This design was run with a modified .lib file in place of the original IHP SG13G2 PDK's. Gate delays, capacitances and power were changed (see the excerpt below), so these are not the results of the original IHP SG13G2. The PDK's .lef, .gds and wire RC files are unchanged.

File: src/rtl/mdll_pkg.sv
// mdll_pkg: shared encodings, default widths and width helpers for the MDLL loop filter
package mdll_pkg;
    localparam logic LOOP_BB  = 1'b1;
    localparam logic LOOP_TDC = 1'b0;
    typedef enum logic [1:0] {ZERO = 2'd0, POS = 2'd1, NEG = 2'd2} sgn_t;
    localparam int MTUNE_W_DEF = 7;
    localparam int FRAC_W_DEF  = 6;
    localparam int TDC_W_DEF   = 4;
    localparam int GAIN_W_DEF  = 4;
    localparam int LOCK_N_DEF  = 16;
    // two guard bits let the tune code swing by +/-3 before clamping
    localparam int MT_GUARD = 2;
    function automatic int acc_w(input int mtune_w, input int frac_w);
        return mtune_w + frac_w;
    endfunction
    function automatic int sum_w(input int acc_bits, input int tdc_w);
        return acc_bits + tdc_w + 1;
    endfunction
endpackage

File: src/rtl/mdll_dsm1.sv
// mdll_dsm1: first-order delta-sigma modulator turning the integrator fraction into a 1-bit dither
module mdll_dsm1 #(
    parameter int FRAC_W = 6
) (
    input  logic              clk_err,
    input  logic              rstb,
    input  logic [FRAC_W-1:0] frac,
    input  logic              en,
    input  logic              hold,
    output logic              dither
);
    logic [FRAC_W-1:0] dsm;
    logic [FRAC_W:0]   sum;
    assign sum = {1'b0, dsm} + {1'b0, frac};
    // a frozen loop keeps the modulator phase; otherwise disabling clears it
    always_ff @(posedge clk_err or negedge rstb) begin
        if (!rstb) begin
            dsm    <= '0;
            dither <= 1'b0;
        end else if (!hold) begin
            dsm    <= en ? sum[FRAC_W-1:0] : '0;
            dither <= en & sum[FRAC_W];
        end
    end
endmodule

File: src/rtl/mdll_lf_gen.sv
// mdll_lf_gen: MDLL digital loop filter -- BB/TDC error integrator, proportional kick,
// external tune override, dither and lock detection
module mdll_lf_gen
    import mdll_pkg::*;
#(
    parameter int MTUNE_W = MTUNE_W_DEF,
    parameter int FRAC_W  = FRAC_W_DEF,
    parameter int TDC_W   = TDC_W_DEF,
    parameter int GAIN_W  = GAIN_W_DEF,
    parameter int LOCK_N  = LOCK_N_DEF
) (
    input  logic                      clk_err,
    input  logic                      rstb,
    input  logic                      en_lf,
    input  logic                      loop_sel,
    input  logic                      err_valid,
    input  logic                      dout_bb,
    input  logic [TDC_W-1:0]          tdc_err,
    input  logic [GAIN_W-1:0]         gain_ctrl,
    input  logic [1:0]                gain_ratio,
    input  logic                      en_ext_tune,
    input  logic [MTUNE_W-1:0]        ext_mtune,
    input  logic                      en_dith,
    output logic [MTUNE_W-1:0]        mtune,
    output logic [MTUNE_W+FRAC_W-1:0] lf_out,
    output logic                      dither,
    output logic                      locked,
    output logic                      sat_hi,
    output logic                      sat_lo
);
    localparam int ACC_W = acc_w(MTUNE_W, FRAC_W);
    localparam int SUM_W = sum_w(ACC_W, TDC_W);
    localparam int MT_W  = MTUNE_W + MT_GUARD;
    localparam int CNT_W = $clog2(LOCK_N + 1);
    localparam logic signed [SUM_W-1:0] ACC_MAX = SUM_W'((64'd1 << ACC_W) - 64'd1);
    localparam logic signed [MT_W-1:0]  MT_MAX  = MT_W'((64'd1 << MTUNE_W) - 64'd1);
    localparam logic [ACC_W-1:0]        ACC_RST = ACC_W'(64'd1 << (ACC_W - 1));
    logic [ACC_W-1:0]        acc, acc_nx;
    logic signed [SUM_W-1:0] e_x, sum;
    logic [GAIN_W-1:0]       sh;
    logic signed [MT_W-1:0]  mt_sum, ratio_x;
    logic [MTUNE_W-1:0]      mt_nx;
    logic [CNT_W-1:0]        lock_cnt, cnt_nx;
    sgn_t                    sg, prev_sg;
    logic                    clamp_hi, clamp_lo, alt;
    always_comb begin
        e_x      = (loop_sel == LOOP_BB) ? (dout_bb ? SUM_W'(1) : {SUM_W{1'b1}}) : SUM_W'(signed'(tdc_err));
        sh       = (32'(gain_ctrl) > ACC_W - 1) ? GAIN_W'(ACC_W - 1) : gain_ctrl;
        sum      = signed'(SUM_W'(acc)) + (e_x <<< sh);
        clamp_lo = sum[SUM_W-1];
        clamp_hi = !clamp_lo && (sum > ACC_MAX);
        acc_nx   = clamp_lo ? '0 : clamp_hi ? '1 : sum[ACC_W-1:0];
        sg       = e_x[SUM_W-1] ? NEG : (e_x == '0) ? ZERO : POS;
        ratio_x  = signed'(MT_W'(gain_ratio));
        mt_sum   = signed'(MT_W'(acc_nx[ACC_W-1 -: MTUNE_W])) + ((sg == POS) ? ratio_x : (sg == NEG) ? -ratio_x : '0);
        mt_nx    = mt_sum[MT_W-1] ? '0 : (mt_sum > MT_MAX) ? '1 : mt_sum[MTUNE_W-1:0];
        // ZERO as the previous sign means no reference yet, so a nonzero error cannot count as alternating
        alt      = (sg == ZERO) || (prev_sg != ZERO && sg != prev_sg);
        cnt_nx   = !alt ? '0 : (lock_cnt == CNT_W'(LOCK_N)) ? lock_cnt : lock_cnt + 1'b1;
    end
    always_ff @(posedge clk_err or negedge rstb) begin
        if (!rstb) begin
            acc      <= ACC_RST;
            mtune    <= ACC_RST[ACC_W-1 -: MTUNE_W];
            lock_cnt <= '0;
            prev_sg  <= ZERO;
            locked   <= 1'b0;
            sat_hi   <= 1'b0;
            sat_lo   <= 1'b0;
        end else if (en_ext_tune) begin
            acc      <= {ext_mtune, {FRAC_W{1'b0}}};
            mtune    <= ext_mtune;
            lock_cnt <= '0;
            prev_sg  <= ZERO;
            locked   <= 1'b0;
            sat_hi   <= 1'b0;
            sat_lo   <= 1'b0;
        end else if (err_valid && en_lf) begin
            acc      <= acc_nx;
            mtune    <= mt_nx;
            lock_cnt <= cnt_nx;
            prev_sg  <= sg;
            locked   <= (cnt_nx == CNT_W'(LOCK_N));
            sat_hi   <= clamp_hi;
            sat_lo   <= clamp_lo;
        end
    end
    assign lf_out = {mtune, acc[FRAC_W-1:0]};
    mdll_dsm1 #(.FRAC_W(FRAC_W)) u_dsm (
        .clk_err(clk_err),
        .rstb   (rstb),
        .frac   (acc[FRAC_W-1:0]),
        .en     (en_dith),
        .hold   (!en_lf),
        .dither (dither)
    );
endmodule

File: config.mk
export PLATFORM = ihp-sg13g2
export DESIGN_NAME = mdll_lf_gen
export DESIGN_NICKNAME = d
export VERILOG_FILES = /design/src/rtl/mdll_pkg.sv /design/src/rtl/mdll_dsm1.sv /design/src/rtl/mdll_lf_gen.sv
export SDC_FILE = /design/constraint.sdc
export NUM_CORES = 1
export LEC_CHECK = 0
export ABC_AREA = 0
export BUFFER_PORTS_ARGS = -buffer_cell sg13g2_buf_2
export CAP_MARGIN = 0
export CELL_PAD_IN_SITES_DETAIL_PLACEMENT = 1
export CELL_PAD_IN_SITES_GLOBAL_PLACEMENT = 1
export CORE_AREA = 30 30 158 161
export DETAILED_ROUTE_END_ITERATION = 10
export DIE_AREA = 0 0 188 191
export LIB_FILES = /design/modified/sg13g2_stdcell_typ_1p20V_25C.lib
export PLACE_DENSITY = 0.89
export SLEW_MARGIN = 20
export SYNTH_ARGS = -nofsm -noshare
export SYNTH_HDL_FRONTEND = slang
export SYNTH_SLANG_ARGS = --single-unit
File: constraint.sdc
create_clock -name clk_err -period 3.7 [get_ports clk_err]
set_input_delay 0.185 -clock clk_err [delete_from_list [all_inputs] [get_ports clk_err]]
set_output_delay 0.185 -clock clk_err [all_outputs]
set_load 0.01 [all_outputs]
File: ihp-sg13g2_excerpts/config.mk
# Some lines of ihp-sg13g2/config.mk
# A value set with ?= is a default, which the design's own settings replace.
export DONT_USE_CELLS += \
sg13g2_lgcp_1 \
sg13g2_sighold \
sg13g2_slgcp_1 \
sg13g2_dfrbp_2
export CORE_MARGIN ?= 17.5
export PLACE_DENSITY ?= 0.65
export MIN_ROUTING_LAYER    ?= Metal2
export MAX_ROUTING_LAYER    ?= Metal5
File: ihp-sg13g2_excerpts/tech.lef
# Some lines of ihp-sg13g2/lef/sg13g2_tech.lef
LAYER Metal2
  TYPE ROUTING ;
  DIRECTION VERTICAL ;
  PITCH 0.48 ;
  WIDTH 0.20 ;
END Metal2
LAYER Metal3
  TYPE ROUTING ;
  DIRECTION HORIZONTAL ;
  PITCH 0.42 ;
  WIDTH 0.20 ;
END Metal3
LAYER Metal4
  TYPE ROUTING ;
  DIRECTION VERTICAL ;
  PITCH 0.48 ;
  WIDTH 0.20 ;
END Metal4
LAYER Metal5
  TYPE ROUTING ;
  DIRECTION HORIZONTAL ;
  PITCH 0.42 ;
  WIDTH 0.20 ;
END Metal5
# Some lines of ihp-sg13g2/lef/sg13g2_stdcell.lef
SITE CoreSite
  CLASS CORE ;
  SIZE 0.48 BY 3.78 ;
END CoreSite
File: ihp-sg13g2_excerpts/setRC.tcl
# Some lines of ihp-sg13g2/setRC.tcl
# kohm/um and pF/um, for estimates until the routed wires are extracted.
set_layer_rc -layer Metal2 -resistance 2.53519E-03 -capacitance 1.69121E-04
set_layer_rc -layer Metal3 -resistance 1.54329E-03 -capacitance 1.82832E-04
set_layer_rc -layer Metal4 -resistance 6.31424E-04 -capacitance 1.66454E-04
set_layer_rc -layer Metal5 -resistance 6.84051E-04 -capacitance 8.57431E-05
set_wire_rc -signal -resistance 2.07259E-03 -capacitance 1.73072E-04
set_wire_rc -clock -resistance 2.48603E-03 -capacitance 1.44812E-04
File: ihp-sg13g2_excerpts/modified/cells.lib
/* modified .lib (not the original values) */
/* An excerpt, not the whole library; the values are the modified ones that the flow read. Cells:
   for some kinds of gate, the type with the most instances after synthesis (run 1). Some cells of
   the worst setup path after layout (run 1) are included. Some of that path's arcs have their delay
   table, with only the index points near the path's slews and loads. Where several tables fit an
   arc's edges, the slowest sets its delay; tables that set no delay on this path are left out.
   Further tables are examples, with their first few index points only. Everything else is left out.
   */
/* /design/modified/sg13g2_stdcell_typ_1p20V_25C.lib (modified) */
library (sg13g2_stdcell_typ_1p20V_25C) {
  delay_model : table_lookup;
  capacitive_load_unit (1,pf);
  leakage_power_unit : "1pW";
  time_unit : "1ns";
  voltage_unit : "1V";
  nom_voltage : 1.2;
  power_lut_template (POWER_7x7ds1) {
    variable_1 : input_transition_time;
    variable_2 : total_output_net_capacitance;
  }
  lu_table_template (TIMING_DELAY_7x7ds1) {
    variable_1 : input_net_transition;
    variable_2 : total_output_net_capacitance;
  }
  power_lut_template (passive_POWER_7x1ds1) {
    variable_1 : input_transition_time;
  }
  cell (sg13g2_a21oi_1) {
    area : 9.072;
    cell_leakage_power : 60.6728;
    pin (Y) {
      direction : "output";
      function : "!((A1*A2)+B1)";
      max_capacitance : 0.3;
      internal_power () {
        related_pin : "B1";
        rise_power (POWER_7x7ds1) {
          index_1 ("0.0186, 0.0966");
          index_2 ("0.001, 0.0234");
          values ( \
            "0.00163154, 0.00195706", \
            "0.00158829, 0.00177601" \
          );
        }
      }
    }
    pin (A1) {
      direction : "input";
      capacitance : 0.0020796;
    }
    pin (A2) {
      direction : "input";
      capacitance : 0.00210415;
    }
    pin (B1) {
      direction : "input";
      capacitance : 0.00198602;
    }
  }
  cell (sg13g2_a22oi_1) {
    area : 10.8486;
    pin (Y) {
      direction : "output";
      function : "!((A1*A2)+(B1*B2))";
      max_capacitance : 0.3;
      timing () {
        related_pin : "B1";
        timing_sense : negative_unate;
        timing_type : combinational;
        when : "(A1 * !A2)";
        cell_rise (TIMING_DELAY_7x7ds1) {
          index_1 ("0.174, 0.3294, 0.6408");
          index_2 ("0.0234, 0.039");
          values ( \
            "0.228478, 0.308743", \
            "0.282579, 0.369521", \
            "0.366279, 0.471576" \
          );
        }
      }
    }
    pin (A1) {
      direction : "input";
      capacitance : 0.00214149;
    }
    pin (A2) {
      direction : "input";
      capacitance : 0.00213603;
    }
    pin (B1) {
      direction : "input";
      capacitance : 0.00209613;
    }
    pin (B2) {
      direction : "input";
      capacitance : 0.00208062;
    }
  }
  cell (sg13g2_and2_1) {
    area : 9.072;
    cell_leakage_power : 97.7031;
    pin (X) {
      direction : "output";
      function : "(A*B)";
      max_capacitance : 0.3;
      timing () {
        related_pin : "A";
        timing_sense : positive_unate;
        timing_type : combinational;
        cell_rise (TIMING_DELAY_7x7ds1) {
          index_1 ("0.0186, 0.0966, 0.174");
          index_2 ("0.001, 0.0234");
          values ( \
            "0.0510491, 0.104013", \
            "0.0758351, 0.129549", \
            "0.0921005, 0.14645" \
          );
        }
      }
    }
    pin (A) {
      direction : "input";
      capacitance : 0.00221203;
    }
    pin (B) {
      direction : "input";
      capacitance : 0.00220642;
    }
  }
  cell (sg13g2_buf_1) {
    area : 7.2576;
    cell_leakage_power : 69.4997;
    pin (X) {
      direction : "output";
      function : "A";
      max_capacitance : 0.3;
    }
    pin (A) {
      direction : "input";
      capacitance : 0.00158437;
    }
  }
  cell (sg13g2_buf_2) {
    area : 9.072;
    pin (X) {
      direction : "output";
      function : "A";
      max_capacitance : 0.6;
      timing () {
        related_pin : "A";
        timing_sense : positive_unate;
        timing_type : combinational;
        cell_fall (TIMING_DELAY_7x7ds1) {
          index_1 ("0.0186, 0.0966, 0.174");
          index_2 ("0.001, 0.0468");
          values ( \
            "0.0488382, 0.0980544", \
            "0.077863, 0.128119", \
            "0.0969456, 0.148726" \
          );
        }
      }
    }
    pin (A) {
      direction : "input";
      capacitance : 0.00183348;
    }
  }
  cell (sg13g2_dfrbpq_1) {
    area : 48.9888;
    cell_leakage_power : 204.206;
    pin (Q) {
      direction : "output";
      function : "IQ";
      max_capacitance : 0.3;
      timing () {
        related_pin : "CLK";
        timing_sense : non_unate;
        timing_type : rising_edge;
        cell_rise (TIMING_DELAY_7x7ds1) {
          index_1 ("0.0186, 0.0966, 0.174");
          index_2 ("0.001, 0.0234, 0.039");
          values ( \
            "0.0969134, 0.137365, 0.164221", \
            "0.120207, 0.161015, 0.187943", \
            "0.136122, 0.176855, 0.203776" \
          );
        }
      }
    }
    pin (CLK) {
      direction : "input";
      capacitance : 0.0026035;
      internal_power () {
        rise_power (passive_POWER_7x1ds1) {
          index_1 ("0.0186, 0.0966");
          values ( \
            "0.00872697, 0.0084218" \
          );
        }
      }
    }
    pin (D) {
      direction : "input";
      capacitance : 0.00133444;
    }
    pin (RESET_B) {
      direction : "input";
      capacitance : 0.00478146;
    }
    ff (IQ,IQN) {
      clear : "RESET_B'";
      clocked_on : "CLK";
      next_state : "D";
    }
  }
  cell (sg13g2_inv_1) {
    area : 5.4432;
    cell_leakage_power : 42.8422;
    pin (Y) {
      direction : "output";
      function : "!(A)";
      max_capacitance : 0.3;
      timing () {
        related_pin : "A";
        timing_sense : negative_unate;
        timing_type : combinational;
        cell_rise (TIMING_DELAY_7x7ds1) {
          index_1 ("0.0186, 0.0966");
          index_2 ("0.001, 0.0234, 0.039");
          values ( \
            "0.0113106, 0.0466933, 0.0704754", \
            "0.0219084, 0.0700585, 0.0947881" \
          );
        }
      }
    }
    pin (A) {
      direction : "input";
      capacitance : 0.00235131;
    }
  }
  cell (sg13g2_mux2_1) {
    area : 18.144;
    cell_leakage_power : 182.291;
    pin (X) {
      direction : "output";
      function : "(!S*A0)+(S*A1)";
      max_capacitance : 0.3;
      timing () {
        related_pin : "A0";
        timing_sense : positive_unate;
        timing_type : combinational;
        cell_rise (TIMING_DELAY_7x7ds1) {
          index_1 ("0.0186, 0.0966, 0.174");
          index_2 ("0.001, 0.0234, 0.039");
          values ( \
            "0.0544337, 0.103091, 0.133675", \
            "0.0789026, 0.127789, 0.15844", \
            "0.0955535, 0.145055, 0.175805" \
          );
        }
      }
    }
    pin (A0) {
      direction : "input";
      capacitance : 0.00180736;
    }
    pin (A1) {
      direction : "input";
      capacitance : 0.001875;
    }
    pin (S) {
      direction : "input";
      capacitance : 0.0032827;
    }
  }
  cell (sg13g2_nand2_1) {
    area : 7.2576;
    cell_leakage_power : 40.6228;
    pin (Y) {
      direction : "output";
      function : "!(A*B)";
      max_capacitance : 0.3;
    }
    pin (A) {
      direction : "input";
      capacitance : 0.00222217;
    }
    pin (B) {
      direction : "input";
      capacitance : 0.00229315;
    }
  }
  cell (sg13g2_nand3_1) {
    area : 9.072;
    pin (Y) {
      direction : "output";
      function : "!(A*B*C)";
      max_capacitance : 0.3;
      timing () {
        related_pin : "C";
        timing_sense : negative_unate;
        timing_type : combinational;
        cell_fall (TIMING_DELAY_7x7ds1) {
          index_1 ("0.174, 0.3294");
          index_2 ("0.001, 0.0234");
          values ( \
            "0.0809101, 0.202648", \
            "0.0998317, 0.239297" \
          );
        }
      }
    }
    pin (A) {
      direction : "input";
      capacitance : 0.00221742;
    }
    pin (B) {
      direction : "input";
      capacitance : 0.00231731;
    }
    pin (C) {
      direction : "input";
      capacitance : 0.00229396;
    }
  }
  cell (sg13g2_nor2_1) {
    area : 7.2576;
    cell_leakage_power : 52.2418;
    pin (Y) {
      direction : "output";
      function : "!(A+B)";
      max_capacitance : 0.3;
    }
    pin (A) {
      direction : "input";
      capacitance : 0.00301027;
    }
    pin (B) {
      direction : "input";
      capacitance : 0.00288987;
    }
  }
  cell (sg13g2_nor3_1) {
    area : 9.072;
    pin (Y) {
      direction : "output";
      function : "!(A+B+C)";
      max_capacitance : 0.3;
      timing () {
        related_pin : "C";
        timing_sense : negative_unate;
        timing_type : combinational;
        cell_rise (TIMING_DELAY_7x7ds1) {
          index_1 ("0.0186, 0.0966");
          index_2 ("0.001, 0.0234");
          values ( \
            "0.038479, 0.179132", \
            "0.0559496, 0.199724" \
          );
        }
      }
    }
    pin (A) {
      direction : "input";
      capacitance : 0.00298087;
    }
    pin (B) {
      direction : "input";
      capacitance : 0.00299204;
    }
    pin (C) {
      direction : "input";
      capacitance : 0.00286977;
    }
  }
  cell (sg13g2_o21ai_1) {
    area : 9.072;
    cell_leakage_power : 50.656;
    pin (Y) {
      direction : "output";
      function : "!((A1+A2)*B1)";
      max_capacitance : 0.3;
      timing () {
        related_pin : "A1";
        timing_sense : negative_unate;
        timing_type : combinational;
        cell_rise (TIMING_DELAY_7x7ds1) {
          index_1 ("0.0186, 0.0966, 0.174");
          index_2 ("0.001, 0.0234");
          values ( \
            "0.035426, 0.118522", \
            "0.0505346, 0.135697", \
            "0.0603585, 0.150395" \
          );
        }
      }
      internal_power () {
        related_pin : "B1";
        rise_power (POWER_7x7ds1) {
          index_1 ("0.0186, 0.0966");
          index_2 ("0.001, 0.0234, 0.039");
          values ( \
            "0.00105295, 0.00137225, 0.00136751", \
            "0.00095759, 0.0012255, 0.00124973" \
          );
        }
      }
    }
    pin (A1) {
      direction : "input";
      capacitance : 0.00249495;
    }
    pin (A2) {
      direction : "input";
      capacitance : 0.00247204;
    }
    pin (B1) {
      direction : "input";
      capacitance : 0.00237513;
    }
  }
  cell (sg13g2_or2_1) {
    area : 9.072;
    cell_leakage_power : 60.8944;
    pin (X) {
      direction : "output";
      function : "(A+B)";
      max_capacitance : 0.3;
      timing () {
        related_pin : "A";
        timing_sense : positive_unate;
        timing_type : combinational;
        cell_fall (TIMING_DELAY_7x7ds1) {
          index_1 ("0.0186, 0.0966");
          index_2 ("0.0234, 0.039, 0.0648");
          values ( \
            "0.141638, 0.174064, 0.226067", \
            "0.168802, 0.201256, 0.253355" \
          );
        }
      }
    }
    pin (A) {
      direction : "input";
      capacitance : 0.00204906;
    }
    pin (B) {
      direction : "input";
      capacitance : 0.00190661;
    }
  }
  cell (sg13g2_xnor2_1) {
    area : 14.5152;
    cell_leakage_power : 79.8545;
    pin (Y) {
      direction : "output";
      function : "!(A^B)";
      max_capacitance : 0.3;
    }
    pin (A) {
      direction : "input";
      capacitance : 0.00427256;
    }
    pin (B) {
      direction : "input";
      capacitance : 0.00386712;
    }
  }
  cell (sg13g2_xor2_1) {
    area : 14.5152;
    pin (X) {
      direction : "output";
      function : "(A^B)";
      max_capacitance : 0.3;
      timing () {
        related_pin : "B";
        timing_sense : positive_unate;
        timing_type : combinational;
        when : "!A";
        cell_fall (TIMING_DELAY_7x7ds1) {
          index_1 ("0.0186, 0.0966, 0.174");
          index_2 ("0.001, 0.0234");
          values ( \
            "0.0453401, 0.0794506", \
            "0.0628197, 0.097739", \
            "0.0747225, 0.11052" \
          );
        }
      }
    }
    pin (A) {
      direction : "input";
      capacitance : 0.00436641;
    }
    pin (B) {
      direction : "input";
      capacitance : 0.00390306;
    }
  }
}
(results with the modified .lib)
---- Yosys cells after proc, flatten, opt, wreduce, memory -nomap -nowiden ----
Cells that the tools add are included.
word-level totals
  flip-flop bits (word level) ............. 37
  latch bits .............................. 0
  bits in writable memories ............... 0
  bits in read-only memories .............. 0
  output and inout port bits .............. 24
  memories ................................ 0
cells by class
  $add $sub $neg .......................... 5
  multipliers ............................. 0
  divide/modulo/power cells ............... 0
  magnitude comparators ................... 3
  equality and inequality tests ........... 5
  shifts and indexed selects .............. 1
  mux-type cells .......................... 28
  bitwise gates (word level) .............. 1
  reduce and logical (&&, ||, !) cells .... 9
operators by type and width
  kind                    number
  $mux W13                4
  $mux W18                2
  $mux W7                 4
  $mux W5                 4
  $add A14 B18 Y18        1
  $gt A18 B14 Y1 const B  1
  $logic_not A18 Y1       1
  $mux W9                 2
  $sshl A18 B4 Y18        1
  $eq A5 B5 Y1 const B    2
  $add A7 B9 Y9           1
  $gt A9 B8 Y1 const B    1
  $neg A2 Y9              1
  $add A6 B6 Y7           1
  $mux W1                 7
  $mux W2                 3
  $mux W6                 1
  $add A5 B1 Y5 const B   1
  $gt A4 B4 Y1 const B    1
  $mux W4                 1
  $reduce_bool A2 Y1      2
  $logic_and A1 B1 Y1     3
  $eq A2 B1 Y1 const B    1
  $eq A2 B2 Y1 const B    1
  other kinds (5)         5

---- Longest topological paths before layout ----
Gate-level depths: netlist (run 1).
  depth after elaboration ................. 14
  depth in mapped cells ................... 21
  depth with buffers taken out ............ 14

---- By module ----
From an unflattened synthesis (run 1), not the netlist that was laid out.
second synthesis, totals
  cell total of the unflattened synthesis .. 689
  area total of the unflattened synthesis .. 8177.0 sq um
by module, submodules not included
  module       times used  cells an instance  area an instance (sq um)  sequential area each (sq um)
  mdll_lf_gen  1           628                7279.0                    1469.7
  mdll_dsm1    1           61                 898.1                     342.9

---- Least setup slack after synthesis (run 1) ----
Ideal clock, no wire load.
  path type ............................... input to register
  from .................................... input gain_ctrl[3]
  to ...................................... register mtune[5]
  setup time .............................. 72 ps
  arrival ................................. 1681 ps
  required time ........................... 3628 ps
  path slack .............................. 1947 ps
  stages .................................. 20
  cells stage by stage .................... buf_8 > nand2_2 > buf_8 > a221oi_1 > buf_4 > or3_1 > a221oi_1 > buf_2 > and3_2 > nand3_1 > a221oi_1 > nand3b_1 > buf_8 > a22oi_1 > buf_4 > o21ai_1 > nand4_1 > or4_1 > nand4_1 > o21ai_1
on the way
  word-level cells in the longest chain between the ends .. 14
ends and longest elaborated chain
  what                                                line               source
  start: declaration                                  mdll_lf_gen.sv:19  input logic [GAIN_W-1:0] gain_ctrl,
  $gt A4 B4 Y1                                        mdll_lf_gen.sv:48  sh = (32'(gain_ctrl) > ACC_W - 1) ? GAIN_W'(ACC_W - 1) : gain_ctrl;
  $mux W4 *                                           mdll_lf_gen.sv:48
  $sshl A18 B4 Y18 *                                  mdll_lf_gen.sv:49  sum = signed'(SUM_W'(acc)) + (e_x <<< sh);
  $add A14 B18 Y18 *                                  mdll_lf_gen.sv:49
  $gt A18 B14 Y1 or $logic_not A1 Y1 (tied branches)  mdll_lf_gen.sv:51  clamp_hi = !clamp_lo && (sum > ACC_MAX);
  $logic_and A1 B1 Y1                                 mdll_lf_gen.sv:51
  $mux W13                                            mdll_lf_gen.sv:52  acc_nx = clamp_lo ? '0 : clamp_hi ? '1 : sum[ACC_W-1:0];
  $mux W13 *                                          mdll_lf_gen.sv:52
  $add A7 B9 Y9 *                                     mdll_lf_gen.sv:55  mt_sum = signed'(MT_W'(acc_nx[ACC_W-1 -: MTUNE_W])) + ((sg == POS) ? ratio_x : (sg == NEG) ? -ratio_x : '0);
  $gt A9 B8 Y1                                        mdll_lf_gen.sv:56  mt_nx = mt_sum[MT_W-1] ? '0 : (mt_sum > MT_MAX) ? '1 : mt_sum[MTUNE_W-1:0];
  $mux W7                                             mdll_lf_gen.sv:56
  $mux W7 *                                           mdll_lf_gen.sv:56
  $mux W7 *                                           mdll_lf_gen.sv:78  end else if (err_valid && en_lf) begin
  $mux W7 *                                           mdll_lf_gen.sv:70  end else if (en_ext_tune) begin
  end signal: assignment                              mdll_lf_gen.sv:64  mtune <= ACC_RST[ACC_W-1 -: MTUNE_W];
  end signal: assignment                              mdll_lf_gen.sv:72  mtune <= ext_mtune;
  end signal: assignment                              mdll_lf_gen.sv:80  mtune <= mt_nx;
  end: declaration                                    mdll_lf_gen.sv:24  output logic [MTUNE_W-1:0] mtune,
Mark *: on every way between the ends. The rest lies on a longest branch, timed or not. The select of a mux whose other input is x is not followed.
A chain may end at the register's enable or synchronous reset.

---- Worst setup path after layout (run 1) ----
  from .................................... input loop_sel
  to ...................................... register mtune[6]
on the way
  word-level cells in the longest chain between the ends .. 13
ends and longest elaborated chain
  what                                                   line                                  source
  start: declaration                                     mdll_lf_gen.sv:15                     input logic loop_sel,
  $mux W18 *                                             mdll_lf_gen.sv:47                     e_x = (loop_sel == LOOP_BB) ? (dout_bb ? SUM_W'(1) : {SUM_W{1'b1}}) : SUM_W'(signed'(tdc_err));
  $sshl A18 B4 Y18 or $logic_not A18 Y1 (tied branches)  mdll_lf_gen.sv:49, mdll_lf_gen.sv:53
  $add A14 B18 Y18 or $mux W1 (tied branches)            mdll_lf_gen.sv:49, mdll_lf_gen.sv:53
  $gt A18 B14 Y1, or another cell as far along           mdll_lf_gen.sv:51
  $logic_and A1 B1 Y1 or $eq A2 B2 Y1 (tied branches)    mdll_lf_gen.sv:51, mdll_lf_gen.sv:55
  $mux W13 or $mux W9 (tied branches) (2 in a row)       mdll_lf_gen.sv:52, mdll_lf_gen.sv:55
  $add A7 B9 Y9 *                                        mdll_lf_gen.sv:55
  $gt A9 B8 Y1                                           mdll_lf_gen.sv:56
  $mux W7                                                mdll_lf_gen.sv:56
  $mux W7 *                                              mdll_lf_gen.sv:56
  $mux W7 *                                              mdll_lf_gen.sv:78
  $mux W7 *                                              mdll_lf_gen.sv:70
Marks and branches as above.

---- The excerpt's cells in the synthesized netlist (run 1) ----
cells by type
  library cell                   number  total area (sq um)
  o21ai_1                        70      635.0
  nand2_1                        59      428.2
  buf_1                          50      362.9
  a21oi_1                        49      444.5
  nand3_1                        38      344.7
  dfrbpq_1                       37      1812.6
  nor2_1                         37      268.5
  inv_1                          33      179.6
  a22oi_1                        30      325.5
  and2_1                         24      217.7
  nor3_1                         19      172.4
  buf_2                          11      99.8
  xnor2_1                        10      145.2
  xor2_1                         10      145.2
  or2_1                          10      90.7
  mux2_1                         2       36.3
  types not in the excerpt (20)  145     1838.0
  total                          634     7546.8

---- Cell delays on the worst setup path of the routed design (run 1) ----
Extracted parasitics: loads include the wires, and delays are computed at the effective capacitance, not at the whole load.
start of the path
  path type ............................... input to register
  input arrival ........................... 0.1850 ns
arc by arc
  library cell  pins      transitions   wire delay to the input (ns)  input slew (ns)  fanout  load (pF)  cell delay (ns)
  buf_2         A -> X    fall -> fall  0.0002                        0.0003           6       0.0195     0.0617
  buf_1         A -> X    fall -> fall  0.0003                        0.0329           8       0.0322     0.1068
  or2_1         A -> X    fall -> fall  0.0005                        0.0842           7       0.0302     0.1782
  nor3_1        C -> Y    fall -> rise  0.0006                        0.0946           2       0.0082     0.1017
  or4_1         C -> X    rise -> rise  0.0001                        0.1004           2       0.0060     0.1074
  nand4_1       C -> Y    rise -> fall  0.0000                        0.0351           1       0.0036     0.0852
  a221oi_1      A2 -> Y   fall -> rise  0.0000                        0.0684           5       0.0230     0.2948
  a21o_1        A2 -> X   rise -> rise  0.0004                        0.3005           3       0.0116     0.1819
  a221oi_1      B2 -> Y   rise -> fall  0.0001                        0.0558           3       0.0093     0.0887
  nand3b_1      A_N -> Y  fall -> fall  0.0001                        0.0924           8       0.0275     0.2174
  a22oi_1       B1 -> Y   fall -> rise  0.0003                        0.1992           8       0.0357     0.3012
  nand3_1       C -> Y    rise -> fall  0.0006                        0.2931           3       0.0170     0.1921
  nand2_2       B -> Y    fall -> rise  0.0002                        0.1579           2       0.0074     0.0590
  nand4_1       C -> Y    rise -> fall  0.0000                        0.0425           1       0.0054     0.0992
  xor2_1        B -> X    fall -> fall  0.0000                        0.1054           1       0.0036     0.0682
  a21o_1        A1 -> X   fall -> fall  0.0000                        0.0315           1       0.0028     0.0897
end of the path
  arrival ................................. 2.4218 ns
  required time ........................... 3.7953 ns
  path slack .............................. 1.3735 ns

(results with the modified .lib)
==> results.md, run 1 <==
- Share of post-route cells with drive strength above 1: 0.111
- Number of standard cells in the layout, taps in and fillers out: 650
- Number of design-rule violations left by the first detailed-router iteration: 380
- Placed instance area: about 7500 um^2
- Post-route design area: 7720 um^2
- Count of placed standard cells including taps: approximately 640
- Max Fclk: 430 MHz
- DRT Pass-1 Iters: 5
- Area of the die: around 36000 um^2
- Die width: 188 um
- Synth-to-layout area growth: 2.26%
- Power density over the cells: 133 nW/um^2
- Seq cells post-synth: 37
- Filler cell count: between 1000 and 1500
- Die Ht: around 190 um
- Number of placement rows: 34
- Number of tapcells: 0
- Root buffer selected by CTS: sg13g2_buf_4
- Post-CTS repair timing setup buffer count: 0
- Routed Metal2 length: 11.3 mm
- Final number of hold-violating endpoints: 0
- Top cell type's share of synthesized area: 0.240
- Insertion delay of the later-clocked pin in the worst-skew pair: ~0.17 ns
- Inserted Diodes: 0
- Maximum vdd ir drop: 0.00120 V
- Synth Cell Area: about 7500 um^2
- Required time of the critical path: 3.80 ns
- Final worst clock skew: 0.00578 ns
- Final-report setup violation count: 0
- Clock transition at path regs: around 0.030 ns
- Vias in the first global route: around 4700
- LEAKAGE: approximately 220 nW
- Unrepaired setup endpoints after global routing: false
- Weighted congestion reported at the end of routability-driven placement: approximately 0.50
- Most used standard cell by instance count after synthesis: sg13g2_o21ai_1
- Core area: 16400 um^2
- DR vias: approximately 4800
- Flip-flop cell with the highest count after synthesis: sg13g2_dfrbpq_1
- Number of nets in the synthesized netlist: 659
- Number of antenna violations at the first check in global routing: 0
- Wire length of the first global-routing pass: roughly 32 mm
- Setup TNS Final: 0 ns
- Cell types occupying the most area after synthesis: sg13g2_dfrbpq_1 (24%), sg13g2_o21ai_1 (8.4%), sg13g2_a21oi_1 (5.9%)
- Maximum number of pins on one net before global-route repair: 9
- Total length of routed Metal4 wires: between 1 and 1.5 mm
- Maximum count of clock buffers along a single path: 2
- Global-route congestion overflow total: 0
- Status: finished, final reports clean
- Relative slew slack: 0.813
- Inserted Clock Buffers: 9
- Commonest cells in the synthesized netlist: sg13g2_o21ai_1 (70), sg13g2_nand2_1 (59), sg13g2_buf_1 (50)
- Min-delay worst type: in2async
- Final core utilization: 0.470
- Syn_area_per_cell: 11.9 um^2
- Count of unresolved DRC violations after routing: 0
- Mapped Cells: about 630
- Wirelength per Cell: roughly 32 um
- Part of the Yosys area used for sequential elements: 0.240
- Slew at the pin with the worst max-slew slack: 0.468 ns
- Starting density of the core: 0.460
- Total of cells resized after clock tree synthesis: 0
- CTS H-tree lvls: 3
- Crit Path Max Fanout: 8
- Cell taking the most area after synthesis: sg13g2_dfrbpq_1
- Max_cap viols: 0
- NumNets Final: slightly below 700
- Post-detailed-placement half-perimeter wirelength: 16.7 mm
- Total of buffers placed on input and output ports: 48
- Crit path DAT: 2.42 ns
- Metal3 routed WL: around 8 mm
- Launching element type of the critical path: input pin
- Count of warnings emitted by yosys: 1
- Worst Path Class, Setup: in2reg
- Max-fanout violation count: 0
- CTS tree: done
- Clock sinks: 37
- Time the final worst path needs with I/O delays and setup: ~2.3 ns
- Vias per Instance: roughly 7.3
- Kind of capture point of the worst setup path: flop
- Number of distinct library cell variants in the gate-level netlist after synthesis: 36
- I/O pin count: 49
- Global-route usage over all layers: 0.0744
- Wire length after detailed routing: around 20 mm
- Fin crit share: 0.629
- Post-route antenna net violation count: 0
- Quantity of hold-fixing buffers added after cts: 0
- Max Slew Vio Count: 0
==> area by class of cell <==
type                       instances  area (um^2)  area share
timing repair buffer              75          631      0.0818
clock buffer                      12          174      0.0226
multi-input combinational        493         4920       0.638
sequential                        37         1810       0.235
inverter                          33          180      0.0233
==> through the flow <==
stage               total power [mW]  setup slack (ns)  hold slack [ns]
detailed placement             0.830              1.25            0.165
floorplan                      0.716              1.95            0.153
finish                          1.03              1.37            0.167
global placement               0.808              1.41            0.161
CTS                             1.02              1.43            0.162
global route                    1.09              1.21            0.163
==> registers in the layout, indices dropped and copies added, names as in the netlist <==
name,cells
acc,13
locked,1
u_dsm.dither,1
prev_sg,2
sat_lo,1
lock_cnt,5
mtune,7
u_dsm.dsm,6
sat_hi,1
==> cells in the final DEF (no fill, tap or decap), drive strengths merged, types with 10 or more instances in the layout <==
cell type / synthesis / layout
a21o: 26 / 26
a21oi: 51 / 51
a221oi: 20 / 20
a22oi: 30 / 30
and2: 24 / 24
and3: 14 / 14
buf: 71 / 87
dfrbpq: 37 / 37
inv: 33 / 33
nand2: 63 / 63
nand2b: 15 / 15
nand3: 38 / 38
nand4: 15 / 15
nor2: 39 / 39
nor3: 19 / 19
nor4: 15 / 15
o21ai: 70 / 70
or2: 10 / 10
xnor2: 10 / 10
xor2: 10 / 10
==> worst max-delay path, stage by stage <==
cell             delay [ns]
sg13g2_buf_2           0.06
sg13g2_buf_1           0.11
sg13g2_or2_1           0.18
sg13g2_nor3_1          0.10
sg13g2_or4_1           0.11
sg13g2_nand4_1         0.09
sg13g2_a221oi_1        0.29
sg13g2_a21o_1          0.18
sg13g2_a221oi_1        0.09
sg13g2_nand3b_1        0.22
sg13g2_a22oi_1         0.30
sg13g2_nand3_1         0.19
sg13g2_nand2_2         0.06
sg13g2_nand4_1         0.10
sg13g2_xor2_1          0.07
sg13g2_a21o_1          0.09
==> power breakdown <==
group          switching [mW]  internal [mW]
clock network          0.0959         0.0936
registers              0.0220          0.466
logic                   0.243          0.106
total                   0.361          0.665
==> per-layer routing <==
| metal | vias to the layer above | GRT usage | part of all wire |
|---|---|---|---|
| Metal5 | - | 0 | 0.00098 |
| Metal4 | 5 | 0.00695 | 0.063 |
| Metal3 | 190 | 0.100 | 0.39 |
| Metal2 | 2272 | 0.204 | 0.55 |
| Metal1 | 2297 | - | - |
==> path summary, 6_finish.rpt <==
check | slack, ns | startpoint | cells after the start | to
worst max register to register | 1.67 | acc[1]$_DFFE_PN0P_ | 13 | mtune[6]$_DFFE_PN1P_
worst min register to register | 0.17 | sat_lo$_DFFE_PN0P_ | 2 | sat_lo$_DFFE_PN0P_
max in group asynchronous | 3.13 | rstb | 3 | mtune[2]$_DFFE_PN0P_
worst min-delay path | 0.17 | rstb | 1 | lock_cnt[2]$_DFFE_PN0P_
worst max-delay path | 1.37 | loop_sel | 16 | mtune[6]$_DFFE_PN1P_
min in group clk_err | 0.17 | sat_lo$_DFFE_PN0P_ | 2 | sat_lo$_DFFE_PN0P_
==> kinds of logic after synthesis <==
| logic type | after synthesis | synth area share |
|---|---|---|
| AOI/OAI and AO/OA | 197 | 0.272 |
| xor gates and xnor gates | 20 | 0.0385 |
| buffers and inverters | 104 | 0.108 |
| DFF | 37 | 0.240 |
| muxes | 3 | 0.00986 |
| and+or+nand+nor | 273 | 0.331 |
Power figures use the tool's default switching activity.
==> inputs of run 2 (changes only) <==
ABC_AREA = 1   (was 0)
CORE_AREA = 30 30 150 153   (was 30 30 158 161)
DIE_AREA = 0 0 180 183   (was 0 0 188 191)
PLACE_DENSITY = 0.83   (was 0.89)
clock period = 2.1 ns   (was 3.7 ns; I/O delays follow)
(results with the modified .lib)
==> run 2 against run 1 <==
Net effect:
- critical path depth up 21
- power up 60%
- count of clock-buffer cells in the layout stayed put
- area after synthesis decreased by 26%
- cell area shrank 20%
- global-route usage is 2.2 points lower
- clock power increased by 72%
- hold slack lost 0.12 ns
- largest cell class unchanged
==> results.md, run 2 <==
- Global-route congestion overflow total: 0
- Combinational family with the most area after synthesis: simple AND/OR/NAND/NOR gates
- Post-route antenna net violation count: 0
- Cell taking the most area after synthesis: sg13g2_dfrbpq_1
- Fin crit share: 0.933
- Root buffer selected by CTS: sg13g2_buf_4
- Max_cap viols: 0
- Die Ht: approximately 180 um
- Launching element type of the critical path: input pin
- Part of the Yosys area used for sequential elements: 0.324
- Flip-flop cell with the highest count after synthesis: sg13g2_dfrbpq_1
- Number of antenna violations at the first check in global routing: 0
- Kind of capture point of the worst setup path: flop
- Worst Path Class, Setup: in2reg
- Maximum number of pins on one net before global-route repair: 9
- NumNets Final: 563
- Top cell type's share of synthesized area: 0.324
- DR vias: roughly 3100
- Vias in the first global route: 3204
- Min-delay worst type: in2reg
- Seq cells post-synth: 37
- Master of the slowest instance on the critical path: sg13g2_o21ai_1
- Slew at the pin with the worst max-slew slack: approximately 0.26 ns
- Area of the die: roughly 33000 um^2
- Power density over the cells: 267 nW/um^2
- Number of tapcells: 0
- Clock sinks: 37
- Final worst clock skew: approximately 0.0031 ns
- Most used standard cell by instance count after synthesis: sg13g2_o21ai_1
- Number of placement rows: 32
- Insertion delay of the later-clocked pin in the worst-skew pair: approximately 0.17 ns
- Starting density of the core: 0.387
- Number of distinct library cell variants in the gate-level netlist after synthesis: 28
- Minimum hold slack: between 0.04 and 0.05 ns
- Final-report setup violation count: 0
- Biggest regs: acc x13, mtune x7, u_dsm.dsm x6
- Crit path top cell by count: sg13g2_o21ai_1
- I/O pin count: just under 50
- Post-detailed-placement half-perimeter wirelength: 10.8 mm
- Share of post-route cells with drive strength above 1: 0.152
- Required time of the critical path: approximately 2.2 ns
- Largest register by flop count: acc
- LEAKAGE: ~200 nW
- Vias per Instance: 5.81
- Most frequent cells in the layout: sg13g2_o21ai_1 (104), sg13g2_nand2_1 (86), sg13g2_inv_1 (79), sg13g2_buf_2 (52), sg13g2_dfrbpq_1 (37)
- Flip-flop count of the largest register after layout: 13
- Syn_area_per_cell: approximately 12 um^2
- Simple-gate area share of the yosys netlist: 0.237
- Inserted Clock Buffers: 9
- Maximum vdd ir drop: ~0.0055 V
- CTS H-tree lvls: 3
- Final core utilization: 0.427
- Clock transition at path regs: 0.03 ns
- Largest stage delay on the critical path: 0.11 ns
- Number of nets in the synthesized netlist: 495
- Placed instance area: between 5000 and 6000 um^2
- Number of design-rule violations left by the first detailed-router iteration: 114
- Inserted Diodes: 0
- Weighted congestion reported at the end of routability-driven placement: between 0.5 and 0.6
- Post-route design area: between 6000 and 7000 um^2
- Max Fclk: 510 MHz
- Die width: ~180 um
- Max-fanout violation count: 0
- Synth-to-layout area growth: 10.2%
- Final number of hold-violating endpoints: 0
- Mapped Cells: 470
- Synth Cell Area: approximately 5600 um^2
- Total of buffers placed on input and output ports: 48
- Cell types occupying the most area after synthesis: sg13g2_dfrbpq_1 (32%), sg13g2_o21ai_1 (17%), sg13g2_nand2_1 (12%)
- Crit path DAT: ~2.1 ns
- Post-synthesis share of cell area spent on xor and xnor gates: 0.0855
- Max Slew Vio Count: 0
- Maximum count of clock buffers along a single path: 2
- Count of unresolved DRC violations after routing: 0
- Crit Path Max Fanout: 7
- Mux share of post-synthesis cell area: 0
- Count of warnings emitted by yosys: 1
- Global-route usage over all layers: 0.0525
- CTS tree: done
- Wirelength per Cell: roughly 24 um
- Total power draw: between 1.5 and 2 mW
- Core area: roughly 14000 um^2
- Multi-input combinational cell area: 2970 um^2
- DRT Pass-1 Iters: 4
- Status: finished, final reports clean
- Time the final worst path needs with I/O delays and setup: 1.96 ns
- Setup TNS Final: 0 ns
- Compound-gate portion of the synthesized area: 0.204
- Storage cell area: 1810 um^2
- Relative slew slack: 0.898
- Wire length of the first global-routing pass: approximately 20 mm
- Wire length after detailed routing: between 10 and 15 mm
- Filler cell count: ~1100
- Commonest cells in the synthesized netlist: sg13g2_o21ai_1 (104), sg13g2_nand2_1 (89), sg13g2_inv_1 (79)
- Most common cell after layout, fill and taps aside: sg13g2_o21ai_1
-- run 2: through the flow --
stage / cells / setup slack [ns]
after CTS: 521 / 0.0979
after global placement: 509 / 0.104
after detailed placement: 509 / -0.0706
after floorplan: 470 / 0.346
after global routing: 539 / -0.0481
final: 539 / 0.141
-- run 2: repair_timing --
item | 4_1_cts | 5_1_grt
endpoints found under the setup margin | 0 | 7
hold buffers | 0 | 0
resized for setup | 0 | 7
setup buffers | 0 | 18
-- run 2: path summary, 6_finish.rpt --
path / end / cells after the start / start / slack (ns)
worst max-delay path: mtune[4]$_DFFE_PN0P_ / 37 / gain_ctrl[2] / 0.14
worst min-delay path: u_dsm.dsm[3]$_DFFE_PN0P_ / 2 / en_lf / 0.04
worst max register to register: mtune[4]$_DFFE_PN0P_ / 30 / acc[0]$_DFFE_PN0P_ / 0.28
worst min register to register: locked$_DFFE_PN0P_ / 2 / locked$_DFFE_PN0P_ / 0.17
max in group asynchronous: u_dsm.dsm[4]$_DFFE_PN0P_ / 3 / rstb / 1.67
min in group asynchronous: acc[7]$_DFFE_PN0P_ / 1 / rstb / 0.08
-- run 2: routing by layer --
layer | routed length, um | track usage
Metal2 | 7140 | 0.136
Metal3 | 5490 | 0.0798
Metal5 | 1 | 0
Metal4 | 550 | 0.000942
-- run 2: worst max-delay path, delay by kind of cell --
kind	cells	cell delay, ns
simple gates	11	0.65
buf+inv	11	0.39
compound gates	15	0.92
-- run 2: layout make-up --
cell class / instances / share of cell area
flip-flops and latches: 37 / 0.294
repair buffers: 86 / 0.116
inverters: 85 / 0.0803
multi-input cells: 319 / 0.481
clock buffers: 12 / 0.0282
-- run 2: report_power, final --
group          internal [mW]  switching (mW)  total, mW
Sequential             0.827          0.0311      0.858
Clock                  0.165           0.162      0.326
Combinational          0.155           0.306      0.461
Total                   1.15           0.499       1.65
-- run 2: cell families (layout without fill, tap and decap cells) --
kind of cell              after synthesis  after routing
AOI/OAI and AO/OA                     121            121
DFF                                    37             37
and+or+nand+nor                       165            165
xor gates and xnor gates               33             33
buffers and inverters                 114            183
==> inputs of run 3 (changes only) <==
ABC_AREA = not set   (was 1)
CORE_AREA = 30 30 166 169   (was 30 30 150 153)
DIE_AREA = 0 0 196 199   (was 0 0 180 183)
PLACE_DENSITY = 0.84   (was 0.83)
TNS_END_PERCENT = 20   (was not set)
(results with the modified .lib)
==> run 3 against run 2 <==
Net effect:
- maximum frequency is 2.5% lower
- clock power fell by 1%
- via count is 53% higher
- power is 9.5% higher
- utilization shrank 0.11 points
- sequential power grew 0.5%
==> results.md, run 3 (same netlist as run 1, synthesis figures left out) <==
- Clock sinks: 37
- Fin crit share: 0.957
- DRT Pass-1 Iters: 5
- Crit Path Max Fanout: 8
- Worst-case setup margin in the final layout: 0.0901 ns
- Final worst clock skew: just over 0.004 ns
- DR vias: around 4800
- Time the final worst path needs with I/O delays and setup: roughly 2 ns
- Final-report setup violation count: 0
- Number of tapcells: 0
- Area of the die: about 40000 um^2
- Logic gate share of total power: 0.344
- Max Fclk: 498 MHz
- Maximum count of clock buffers along a single path: 2
- Max-fanout violation count: 0
- CTS tree: done
- Post-route antenna net violation count: 0
- Clk network pwr share: 0.179
- Internal power contribution: 1.18 mW
- Slew at the pin with the worst max-slew slack: about 0.27 ns
- Clock transition at path regs: about 0.03 ns
- Depth of the worst register-to-register path: 14
- Global-route usage over all layers: 0.0685
- Die width: approximately 200 um
- Net switching power: about 0.62 mW
- Post-detailed-placement half-perimeter wirelength: 17.0 mm
- Wirelength per Cell: 30.7 um
- Number of placement rows: 36
- Weighted congestion reported at the end of routability-driven placement: 0.503
- Number of antenna violations at the first check in global routing: 0
- Cell chain of the critical path: buf_2, buf_1, inv_1, a221oi_1, or4_1, nand4_1, a221oi_1, buf_1, and3_1, nor3_1, or4_1, a21oi_2, nand3_1, nand2_2, nand4_1, xor2_1, a21o_1
- Global-route congestion overflow total: 0
- Power density over the cells: between 200 and 250 nW/um^2
- Minimum hold slack: between 0.05 and 0.06 ns
- Launch point of the worst path: loop_sel
- Relative slew slack: 0.894
- Master of the slowest instance on the critical path: sg13g2_or4_1
- Largest register by flop count: acc
- Storage cell area: 1810 um^2
- Wire length of the first global-routing pass: 31.6 mm
- Unrepaired setup endpoints after global routing: true
- Final number of hold-violating endpoints: 0
- Total length of routed Metal4 wires: ~1.2 mm
- Count of unresolved DRC violations after routing: 0
- Insertion delay of the later-clocked pin in the worst-skew pair: approximately 0.16 ns
- Kind of capture point of the worst setup path: flop
- Part of the power in registers: 0.478
- Maximum number of pins on one net before global-route repair: 9
- Routed Metal2 length: around 11 mm
- Quantity of hold-fixing buffers added after cts: 0
- Core area: 18400 um^2
- Root buffer selected by CTS: sg13g2_buf_4
- Required time of the critical path: ~2.2 ns
- Synth-to-layout area growth: 3.89%
- Post-route design area: ~7800 um^2
- Max Slew Vio Count: 0
- Flip-flop count of the largest register after layout: 13
- Placed instance area: between 7000 and 8000 um^2
- Share of post-route cells with drive strength above 1: 0.111
- Multi-input combinational cell area: between 4000 and 5000 um^2
- CTS H-tree lvls: 3
- Vias per Instance: between 7 and 8
- LEAKAGE: between 200 and 300 nW
- Total of buffers placed on input and output ports: 48
- Launching element type of the critical path: input pin
- Status: finished, final reports clean
- Die Ht: roughly 200 um
- Wire length after detailed routing: 20.5 mm
- Inserted Clock Buffers: 9
- Filler cell count: 1452
- Largest stage delay on the critical path: around 0.21 ns
- Max_cap viols: 0
- Min-delay worst type: in2async
- Switching power share of the total: 0.345
- Biggest regs: acc x13, mtune x7, u_dsm.dsm x6
- Critical R2R Capture: mtune[6]$_DFFE_PN1P_
- Metal3 routed WL: 7.78 mm
- Maximum vdd ir drop: 0.00350 V
- I/O pin count: between 40 and 50
- Vias in the first global route: between 4000 and 5000
- Dpl ws: -0.0101 ns
- Most frequent cells in the layout: sg13g2_o21ai_1 (70), sg13g2_nand2_1 (59), sg13g2_buf_2 (49), sg13g2_a21oi_1 (48), sg13g2_buf_1 (42)
- Inserted Diodes: 0
- Slack of the worst reg-to-reg path: 0.28 ns
- Worst Path Class, Setup: in2reg
- Startpoint of the lowest-slack register-to-register path: acc[1]$_DFFE_PN0P_
- Number of design-rule violations left by the first detailed-router iteration: about 330
- Crit path DAT: ~2.1 ns
- Most common cell after layout, fill and taps aside: sg13g2_o21ai_1
- Starting density of the core: 0.410
- NumNets Final: 690
-- run 3: cell count changes in the layout (fill, tap and decap cells not counted), sizes merged, moves of 15 or more --
cell,previous run,this run
nand2,95,63
a21oi,4,51
nor2,21,39
o21ai,104,70
inv,85,33
a22oi,0,30
nor3,2,19
and2,2,24
nor4,0,15
a221oi,0,20
-- run 3: how the worst max path moves through the flow --
stage	to	cells past startpoint
3_5_place_dp	mtune[6]$_DFFE_PN1P_	17
2_1_floorplan	mtune[5]$_DFFE_PN0P_	20
6_report	mtune[6]$_DFFE_PN1P_	17
3_3_place_gp	mtune[4]$_DFFE_PN0P_	17
4_1_cts	mtune[6]$_DFFE_PN1P_	17
5_1_grt	mtune[6]$_DFFE_PN1P_	16
-- run 3: metal layers --
layer / part of all wire / up-vias / track usage
Metal5: 0.00044 / - / 0
Metal4: 0.060 / 2 / 0.00148
Metal3: 0.38 / 227 / 0.0944
Metal2: 0.56 / 2226 / 0.190
Metal1: - / 2343 / -
-- run 3: power groups by stage --
stage | Combinational (mW) | Sequential (mW) | Clock [mW]
6_report | 0.619 | 0.862 | 0.322
5_1_grt | 0.695 | 0.869 | 0.354
4_1_cts | 0.610 | 0.862 | 0.327
3_5_place_dp | 0.606 | 0.868 | 0
3_3_place_gp | 0.573 | 0.864 | 0
2_1_floorplan | 0.413 | 0.849 | 0
-- run 3: final cells by class --
class / count / share of cell area
Timing Repair Buffer: 91 / 0.0956
Inverter: 33 / 0.0229
Sequential cell: 37 / 0.231
Clock buffer: 12 / 0.0222
Multi-Input combinational cell: 493 / 0.628
-- run 3: repair_timing --
item / 4_1_cts / 5_1_grt
setup endpoints to repair: 0 / 7
resized for setup: 0 / 1
setup buffers: 0 / 1
-- run 3: worst max-delay path: cells and delay by family --
kind / cells / cell delay [ns]
XOR/XNOR: 1 / 0.07
AO/OA/AOI/OAI: 4 / 0.59
buffers and inverters: 4 / 0.33
AND/OR/NAND/NOR: 8 / 1.00
-- run 3: through the flow --
step / power (mW) / setup TNS (ns) / utilization / std cells
after floorplan: 1.26 / 0 / - / 634
final: 1.80 / 0 / 0.426 / 666
after CTS: 1.80 / 0 / 0.425 / 665
after global placement: 1.44 / 0 / 0.415 / 653
after detailed placement: 1.47 / -0.0101 / 0.415 / 653
after global routing: 1.92 / -0.0176 / 0.426 / 666
